<file path="config.mk">
export PLATFORM = asap7
export DESIGN_NAME = bus_decoder_n_flat
export DESIGN_NICKNAME = d
export VERILOG_FILES = /design/src/rtl/bus_decoder_n_if.sv /design/src/rtl/bus_decoder_n.sv /design/src/flat_wrapper.sv
export SDC_FILE = /design/constraint.sdc
export NUM_CORES = 1
export LEC_CHECK = 0
export ABC_AREA = 1
export BUFFER_PORTS_ARGS = -buffer_cell BUFx2_ASAP7_75t_R
export CORE_MARGIN = 2.5
export CORE_UTILIZATION = 31
export CORNER = TC
export DETAILED_ROUTE_END_ITERATION = 8
export GPL_ROUTABILITY_DRIVEN = 0
export GPL_TIMING_DRIVEN = 1
export HOLD_SLACK_MARGIN = 10.0
export PLACE_DENSITY = 0.95
export SLEW_MARGIN = 10
export SYNTH_ARGS = -nofsm -noshare
export SYNTH_HDL_FRONTEND = slang
export SYNTH_SLANG_ARGS = --single-unit
</file>
<file path="constraint.sdc">
# times in ps, capacitances in fF
create_clock -name clk -period 775 [get_ports clk]
set_input_delay 116.25 -clock clk [delete_from_list [all_inputs] [get_ports clk]]
set_output_delay 116.25 -clock clk [all_outputs]
set_load 0.5 [all_outputs]
</file>
<file path="src/rtl/bus_decoder_n_if.sv">
// rtl/bus_decoder_n_if.sv - pipelined Wishbone bundle shared by the master side and the N slave ports
//
// Purpose: one Wishbone (pipelined) link with N strobe/response lanes.
//   N = 1        : a single master link.
//   N = NSLAVES  : the fan-out towards the slaves. Address, write data, we and sel are broadcast.
//                  cyc/stb/ack/err/stall carry one bit per slave.
//                  data_s2m carries 32 bits per slave, with slave i at [32*i +: 32].
// Modports:
//   master : drives addr/data_m2s/we/sel/cyc/stb, receives data_s2m/ack/err/stall
//   slave  : the mirror image
interface bus_decoder_n_if #(
    parameter int N = 1
);
    logic [29:0]     addr;
    logic [31:0]     data_m2s;
    logic            we;
    logic [3:0]      sel;
    logic [N-1:0]    cyc;
    logic [N-1:0]    stb;
    logic [N*32-1:0] data_s2m;
    logic [N-1:0]    ack;
    logic [N-1:0]    err;
    logic [N-1:0]    stall;

    modport master (
        output addr, data_m2s, we, sel, cyc, stb,
        input  data_s2m, ack, err, stall
    );

    modport slave (
        input  addr, data_m2s, we, sel, cyc, stb,
        output data_s2m, ack, err, stall
    );
endinterface

</file>
<file path="src/rtl/bus_decoder_n.sv">
// rtl/bus_decoder_n.sv - 1-master / N-slave pipelined Wishbone address decoder and response router
//
// Purpose: decodes the master word address against per-slave base/width windows. The lowest
//   matching index wins. The decoder strobes the matching slave and counts outstanding requests.
//   While requests are outstanding it locks the response path to the owning slave. It signals
//   ERR in three cases: an unmapped access, a response timeout (Wishbone abort), or an error
//   returned by the owning slave.
// Ports:
//   clk : bus clock
//   rst : synchronous active-high reset. While it is high, m_cyc is ignored.
//   m   : master link (N=1). This block acts as the slave on this link.
//   s   : slave fan-out (N=NSLAVES). This block acts as the master on this link.
//         Address/data/we/sel are broadcast; cyc/stb go to one slave only.
module bus_decoder_n #(
    parameter int                      NSLAVES         = 4,
    parameter logic [NSLAVES*30-1:0]   BASE_ADDR       = {NSLAVES{30'h0}},
    parameter logic [NSLAVES*32-1:0]   ADDR_WIDTH      = {NSLAVES{32'd8}},
    parameter int                      MAX_OUTSTANDING = 4,
    parameter int                      TIMEOUT         = 255
) (
    input  logic           clk,
    input  logic           rst,
    bus_decoder_n_if.slave  m,
    bus_decoder_n_if.master s
);
    localparam int IW = (NSLAVES > 1) ? $clog2(NSLAVES) : 1;
    localparam int CW = $clog2(MAX_OUTSTANDING + 1);
    localparam int TW = $clog2(TIMEOUT);

    // Registered state
    logic [CW-1:0] cnt_q, cnt_d;   // accepted but unanswered requests
    logic [TW-1:0] tmr_q, tmr_d;   // busy cycles without a response
    logic [IW-1:0] tgt_q, tgt_d;   // slave that owns the response path
    logic          uerr_q, uerr_d; // unmapped access issued last cycle
    logic          to_q, to_d;     // timeout abort cycle

    // Address decode
    logic [NSLAVES-1:0] hit;
    logic               dec_hit;
    logic [IW-1:0]      dec_idx;

    for (genvar g = 0; g < NSLAVES; g++) begin : g_hit
        localparam int          AW   = int'(ADDR_WIDTH[32*g +: 32]);
        localparam logic [29:0] BASE = BASE_ADDR[30*g +: 30];
        assign hit[g] = ((m.addr >> AW) == (BASE >> AW));
    end

    // Scan downwards so that the lowest matching index is the one left in dec_idx.
    always_comb begin
        dec_idx = '0;
        dec_hit = 1'b0;
        for (int i = NSLAVES - 1; i >= 0; i--) begin
            if (hit[i]) begin
                dec_idx = IW'(i);
                dec_hit = 1'b1;
            end
        end
    end

    // Control
    logic          busy;
    logic          full;
    logic [IW-1:0] tgt_cur;
    logic          int_block;
    logic          s_stall_dec;
    logic          tgt_ack;
    logic          tgt_err;
    logic [31:0]   rdata;
    logic          stall_w;
    logic          issue;
    logic          resp;
    logic          fire;

    assign busy    = (cnt_q != '0);
    assign full    = (cnt_q == CW'(MAX_OUTSTANDING));
    assign tgt_cur = busy ? tgt_q : dec_idx;

    // These stall terms depend only on registered state and on the master request. s_stb is
    // gated by these terms alone. The slave's own stall therefore reaches m_stall but never
    // loops back into s_stb. A slave that sees stb while it is stalling simply does not
    // accept the request, so master and slave still agree.
    assign int_block = to_q | uerr_q | full | (busy & (!dec_hit | (dec_idx != tgt_q)));

    always_comb begin
        s_stall_dec = 1'b0;
        tgt_ack     = 1'b0;
        tgt_err     = 1'b0;
        rdata       = '0;
        for (int i = 0; i < NSLAVES; i++) begin
            if (dec_idx == IW'(i)) begin
                s_stall_dec = s.stall[i];
            end
            if (tgt_cur == IW'(i)) begin
                tgt_ack = s.ack[i];
                tgt_err = s.err[i];
                rdata   = s.data_s2m[32*i +: 32];
            end
        end
    end

    assign stall_w = rst | int_block | (dec_hit & s_stall_dec);
    assign issue   = m.cyc[0] & m.stb[0] & !stall_w;

    // Responses are accepted only from the owning slave while requests are outstanding.
    // Any other response is a stray and is dropped.
    assign resp    = busy & (tgt_ack | tgt_err);
    assign fire    = busy & !resp & (tmr_q == TW'(TIMEOUT - 1));

    // Master-side outputs
    assign m.stall    = stall_w;
    assign m.ack      = !rst & busy & tgt_ack;
    assign m.err      = !rst & ((busy & tgt_err) | uerr_q | to_q);
    assign m.data_s2m = rdata;

    // Slave-side outputs
    assign s.addr     = m.addr;
    assign s.data_m2s = m.data_m2s;
    assign s.we       = m.we;
    assign s.sel      = m.sel;

    // While the response path is locked, cyc stays on the owner.
    // In the abort cycle all cyc lines drop.
    always_comb begin
        for (int i = 0; i < NSLAVES; i++) begin
            s.cyc[i] = !rst & !to_q & m.cyc[0] &
                       (busy ? (tgt_q == IW'(i)) : (dec_hit & (dec_idx == IW'(i))));
            s.stb[i] = !rst & m.cyc[0] & m.stb[0] & dec_hit & (dec_idx == IW'(i)) & !int_block;
        end
    end

    // Next state
    always_comb begin
        cnt_d  = cnt_q;
        tmr_d  = tmr_q;
        tgt_d  = tgt_q;
        uerr_d = 1'b0;
        to_d   = 1'b0;
        if (!m.cyc[0]) begin
            // The master abandoned the cycle. Drop everything that is still pending.
            cnt_d = '0;
            tmr_d = '0;
        end else if (fire) begin
            cnt_d = '0;
            tmr_d = '0;
            to_d  = 1'b1;
        end else begin
            cnt_d  = cnt_q + CW'(issue & dec_hit) - CW'(resp);
            tmr_d  = (busy & !resp) ? (tmr_q + TW'(1)) : '0;
            uerr_d = issue & !dec_hit;
            if (!busy && dec_hit) begin
                tgt_d = dec_idx;
            end
        end
    end

    always_ff @(posedge clk) begin
        if (rst) begin
            cnt_q  <= '0;
            tmr_q  <= '0;
            tgt_q  <= '0;
            uerr_q <= 1'b0;
            to_q   <= 1'b0;
        end else begin
            cnt_q  <= cnt_d;
            tmr_q  <= tmr_d;
            tgt_q  <= tgt_d;
            uerr_q <= uerr_d;
            to_q   <= to_d;
        end
    end
endmodule

</file>
<file path="src/flat_wrapper.sv">
// flat-port wrapper written by rule: the top's interface ports become plain ports
module bus_decoder_n_flat 
#(
    parameter int                      NSLAVES         = 4,
    parameter logic [NSLAVES*30-1:0]   BASE_ADDR       = {NSLAVES{30'h0}},
    parameter logic [NSLAVES*32-1:0]   ADDR_WIDTH      = {NSLAVES{32'd8}},
    parameter int                      MAX_OUTSTANDING = 4,
    parameter int                      TIMEOUT         = 255
)
  (clk, rst, m_addr, m_data_m2s, m_we, m_sel, m_cyc, m_stb, m_data_s2m, m_ack, m_err, m_stall, s_addr, s_data_m2s, s_we, s_sel, s_cyc, s_stb, s_data_s2m, s_ack, s_err, s_stall);
  bus_decoder_n_if #(.N(1)) m_i ();
  bus_decoder_n_if #(.N((4))) s_i ();
  input  logic clk;
  input  logic rst;
  input wire logic [$bits(m_i.addr)-1:0] m_addr;
  input wire logic [$bits(m_i.data_m2s)-1:0] m_data_m2s;
  input wire logic [$bits(m_i.we)-1:0] m_we;
  input wire logic [$bits(m_i.sel)-1:0] m_sel;
  input wire logic [$bits(m_i.cyc)-1:0] m_cyc;
  input wire logic [$bits(m_i.stb)-1:0] m_stb;
  output wire logic [$bits(m_i.data_s2m)-1:0] m_data_s2m;
  output wire logic [$bits(m_i.ack)-1:0] m_ack;
  output wire logic [$bits(m_i.err)-1:0] m_err;
  output wire logic [$bits(m_i.stall)-1:0] m_stall;
  output wire logic [$bits(s_i.addr)-1:0] s_addr;
  output wire logic [$bits(s_i.data_m2s)-1:0] s_data_m2s;
  output wire logic [$bits(s_i.we)-1:0] s_we;
  output wire logic [$bits(s_i.sel)-1:0] s_sel;
  output wire logic [$bits(s_i.cyc)-1:0] s_cyc;
  output wire logic [$bits(s_i.stb)-1:0] s_stb;
  input wire logic [$bits(s_i.data_s2m)-1:0] s_data_s2m;
  input wire logic [$bits(s_i.ack)-1:0] s_ack;
  input wire logic [$bits(s_i.err)-1:0] s_err;
  input wire logic [$bits(s_i.stall)-1:0] s_stall;
  assign m_i.addr = m_addr;
  assign m_i.data_m2s = m_data_m2s;
  assign m_i.we = m_we;
  assign m_i.sel = m_sel;
  assign m_i.cyc = m_cyc;
  assign m_i.stb = m_stb;
  assign m_data_s2m = m_i.data_s2m;
  assign m_ack = m_i.ack;
  assign m_err = m_i.err;
  assign m_stall = m_i.stall;
  assign s_addr = s_i.addr;
  assign s_data_m2s = s_i.data_m2s;
  assign s_we = s_i.we;
  assign s_sel = s_i.sel;
  assign s_cyc = s_i.cyc;
  assign s_stb = s_i.stb;
  assign s_i.data_s2m = s_data_s2m;
  assign s_i.ack = s_ack;
  assign s_i.err = s_err;
  assign s_i.stall = s_stall;
  bus_decoder_n #(.NSLAVES(NSLAVES), .BASE_ADDR(BASE_ADDR), .ADDR_WIDTH(ADDR_WIDTH), .MAX_OUTSTANDING(MAX_OUTSTANDING), .TIMEOUT(TIMEOUT)) u_core (.clk(clk), .rst(rst), .m(m_i), .s(s_i));
endmodule
</file>
Word level (Yosys, flattened, before mapping) --
Cells that the tools add are included.
Word-level totals: logic and storage cells 53, input bits 211, flip-flop bits (word level) 13, output and inout bits 110
Operators by class: mux-type cells 3, bitwise logic cells 30, reductions and logical operators 11, equality and inequality tests 2, add/subtract/negate cells 3
Operator list (number):
- $logic_not 30->1 | 1
- $and 1x1->1 | 20
- $add 8x1->8 const B | 1
- $eq 8x8->1 const B | 1
- $or 1x1->1 | 8
- $logic_not 1->1 | 6
- $reduce_or 4->1 | 1
- $add 3x3->3 | 1
- $eq 3x3->1 const B | 1
- $mux 1 | 3
- $reduce_bool 3->1 | 1
- $reduce_or 3->1 | 1
- $sub 3x1->3 | 1
- $not 1->1 | 2
- $reduce_or 2->1 | 1

Depth between registers and ports, before layout --
depth after elaboration 12, depth in mapped cells 10, mapped depth without buffers 10

Least setup slack after synthesis --
OpenSTA, ideal clock, no wires.
path type input to output, start in m_addr[22], end out m_stall, path slack 428.7 ps, data required time 658.8 ps, arrival 230.0 ps, stages 7, buffers on the path 0, cell sequence NOR2x1 -> NAND2x1 -> NOR2x1 -> NAND2x1 -> NOR2x2 -> AND2x2 -> OAI21x1
Between the ends: cells in the longest elaborated chain, start to end 7, elaborated cells on any way between the ends 8, classes of those cells mux (1); bitwise (5); reduce/logical (2)
Ends and longest elaborated chain:
- start: declaration | RTL line flat_wrapper.sv:15 | input wire logic [$bits(m_i.addr)-1:0] m_addr;
- $logic_not 30->1 (*) | RTL line bus_decoder_n.sv:45 | assign hit[g] = ((m.addr >> AW) == (BASE >> AW));
- $mux 1 (*) | RTL line bus_decoder_n.sv:53 | if (hit[i]) begin
- $logic_not 1->1 | RTL line bus_decoder_n.sv:82 | assign int_block = to_q | uerr_q | full | (busy & (!dec_hit | (dec_idx != tgt_q)));
- $and 1x1->1 | RTL line bus_decoder_n.sv:82
- $or 1x1->1 | RTL line bus_decoder_n.sv:82
- $or 1x1->1 | RTL line bus_decoder_n.sv:101 | assign stall_w = rst | int_block | (dec_hit & s_stall_dec);
- $or 1x1->1 (*) | RTL line bus_decoder_n.sv:101
- end: declaration | RTL line flat_wrapper.sv:24 | output wire logic [$bits(m_i.stall)-1:0] m_stall;
Mark *: on every way between the ends. The rest lies on a longest branch, timed or not.

Final worst setup path --
Ends and elaborated chain as after synthesis.

==> results.py <==
metrics = {
    "detailed_routing": {
        "ant_nets": 0,
        "routed_wl_um": 429,
        "drcViolationCount": 0,
        "drt_iter0_drc": 9,
        "firstDrtPassIters": 4,
        "routedWlPerCell_um": 1.79,
        "vias": 1268,
        "viasPerCell": 5.28,
    },
    "clocking": {
        "cts_tree": "built",
        "root_buffer": "BUFx2",
        "cts.sink_count": 13,
        "clk_pin_slew_ps": 26,
        "cts_buffers": 3,
        "clock_path_buffers": 2,
        "cts_max_level": 1,
        "cts_resized": 0,
        "postCtsSetupBuffers": 0,
        "clock_latency_ps": 43,
        "hold_buffers": 0,
    },
    "setup_path": {
        "critPathRequiredTime_ps": 659,
        "cpPeakStageDelay_ps": 28,
        "path_class": "in -> out",
        "start_kind": "input pin",
        "cp_cell_sequence": "BUFx2 -> NOR2x1 -> NAND2x1 -> NOR2x1 -> NAND2x1 -> NOR2x2 -> AND2x2 -> OAI21x1 -> BUFx2",
        "cpMaxStageDelayCell": "AND2x2",
        "crit_fanout": 5,
        "critPathCaptureType": "output pin",
        "cp.arrival_ps": 276,
    },
    "timing": {
        "slew_viol_final": 0,
        "fmax_ghz": 2.55,
        "fin_skew_ps": 3.52,
        "rsz0062_at_grt": "false",
        "period_needed_ps": 392,
        "relSlewSlack_pct": 69.9,
        "hold_viol": 0,
        "worst_pin_slew_ps": 96.2,
        "setup_slack_ps": 383,
        "setup_viol": 0,
        "period_share_pct": 50.6,
        "fin_setup_tns_ps": 0,
    },
    "yosys": {
        "ys_seq_elements": 13,
        "synth_cell_types": 27,
        "synth-async-reset-ratio_pct": 0,
        "syn_inst": 222,
        "synth_top_area_share_pct": 35.6,
        "synth.largest_area_cell": "BUFx2",
        "yosysMostFrequentCell": "BUFx2",
        "synth_common_cells": "105 x BUFx2, 22 x NOR2x1, 13 x DFFHQNx1",
        "synth.avg_cell_area_um2": 0.0967,
        "synthFlopType": "DFFHQNx1",
        "synthTopCellsByArea": "BUFx2 36%, DFFHQNx1 18%, NOR2x1 9.0%",
        "synthesis.area_um2": 21.5,
        "yosys_warnings": 1,
        "seq_area_frac_synth_pct": 17.7,
    },
    "floorplan": {
        "die_h_um": 13.3,
        "rows": 30,
        "dieArea_um2": 178,
        "initial_utilization_pct": 32.1,
        "io_pins": 321,
        "core_um2": 66.9,
        "fp.dieW_um": 13.3,
    },
    "power_and_ir_drop": {
        "p_seq_share_pct": 40.8,
        "p_int_uw": 36.8,
        "p_sw_uw": 13.7,
        "p_sw_share_pct": 27.1,
        "clock_power_share_pct": 32.0,
        "combPwrFrac_pct": 27.2,
        "ir_worst_vdd_mv": 0.603,
        "p_leak_uw": 0.0161,
        "powerDensity_nw_per_um2": 2520,
    },
    "final_layout": {
        "antenna_cells": 0,
        "area_growth_pct": -6.52,
        "postLayoutCoreUtil_pct": 30.0,
        "fin_area_um2": 20.1,
        "drive_gt1_share_pct": 51.7,
        "finalNonFillerCells": 240,
        "final_nets": 393,
    },
    "placed_design": {
        "dp_cells": 236,
        "dpl_worst_slack_ps": 379,
        "post_dp_cell_area_um2": 19.7,
        "hpwl_um": 394,
        "port_buffers": 55,
    },
    "grt": {
        "grt_max_degree": 9,
        "grt_pass1_wl_um": 627,
        "first_global_vias": 1270,
        "grt.total_usage_pct": 2.81,
        "grt_overflow": 0,
    },
    "hold_path": {
        "holdCritPathClass": "reg -> reg",
    },
    "run": {
        "maxCapViolCount": 0,
    },
    "run_status": {
        "status": "completed",
    },
}
final cells by class:
cell class                 instances  area, um2
tap                               60       1.75
multi-input combinational         83       8.91
tie                                6      0.262
inverter                          19      0.933
fill                             324       46.8
clock buffer                       4      0.423
sequential                        13       3.79
timing repair buffer              55       4.01
power by group through the flow:
stage	Combinational [uW]	Sequential, uW	Clock, uW
after floorplan	16.0	21.5	0
after global placement	13.8	21.5	0
after detailed placement	13.9	21.5	0
after CTS	14.0	20.6	16.5
after global routing	14.6	20.6	17.1
final	13.7	20.6	16.1
per-layer routing:
| layer | routed length (um) | share of wire, % | GRT usage [%] |
|---|---|---|---|
| M2 | 97 | 23 | 3.35 |
| M3 | 158 | 37 | 4.38 |
| M4 | 118 | 28 | 4.28 |
| M5 | 47 | 11 | 1.99 |
| M6 | 7 | 1.6 | 0.648 |
| M7 | 0 | 0 | 0 |
state kept, by name, indices dropped and copies added, names as in the netlist:
register	count
u_core.uerr_q	1
u_core.to_q	1
u_core.tmr_q	8
u_core.cnt_q	3
worst paths after layout:
kind                          end  cells past startpoint            start  slack [ps]
hold reg to reg   u_core.tmr_q[4]                      2  u_core.tmr_q[4]          72
setup reg to reg  u_core.cnt_q[2]                      8  u_core.cnt_q[1]         496
setup / recovery          m_stall                      9       m_addr[22]         383
hold / removal    u_core.tmr_q[4]                      2  u_core.tmr_q[4]          72
kinds of logic after synthesis:
logic type / share of synthesized area (%)
simple gates: 33.1
xor+xnor: 3.73
buf+inv: 40.7
compound gates: 3.67
fa+ha+maj: 0.950
flops: 17.7
other cells: 0.204
through the flow:
| stage | power (uW) | hold WS [ps] |
|---|---|---|
| finish | 50.5 | 71.5 |
| global route | 52.3 | 74.1 |
| CTS | 51.1 | 71.6 |
| detailed placement | 35.4 | 71.4 |
| global placement | 35.2 | 71.6 |
| floorplan | 37.5 | 69.8 |
cell usage in the layout, fill, tap and decap left out:
cell	instances
AND2x2	9
AND3x1	5
AND3x2	1
AND5x1	3
AO21x1	1
AOI21x1	2
BUFx10	1
BUFx2	58
DFFHQNx1	13
FAx1	1
INVx1	12
INVx2	7
NAND2x1	11
NAND2x2	3
NAND3x1	1
NAND3x2	1
NOR2x1	22
NOR2x2	6
NOR3x1	1
OA211x2	1
OAI21x1	3
OR2x2	1
OR3x1	5
OR4x1	1
TIELOx1	6
XNOR2x2	1
XOR2x2	4
worst max-delay path, delay by kind of cell:
kind	cells	cell delay (ps)
AOI/OAI and AO/OA	1	12
buffers and inverters	2	35
and+or+nand+nor	6	111
Note: power is estimated with default switching activity, not from simulation.
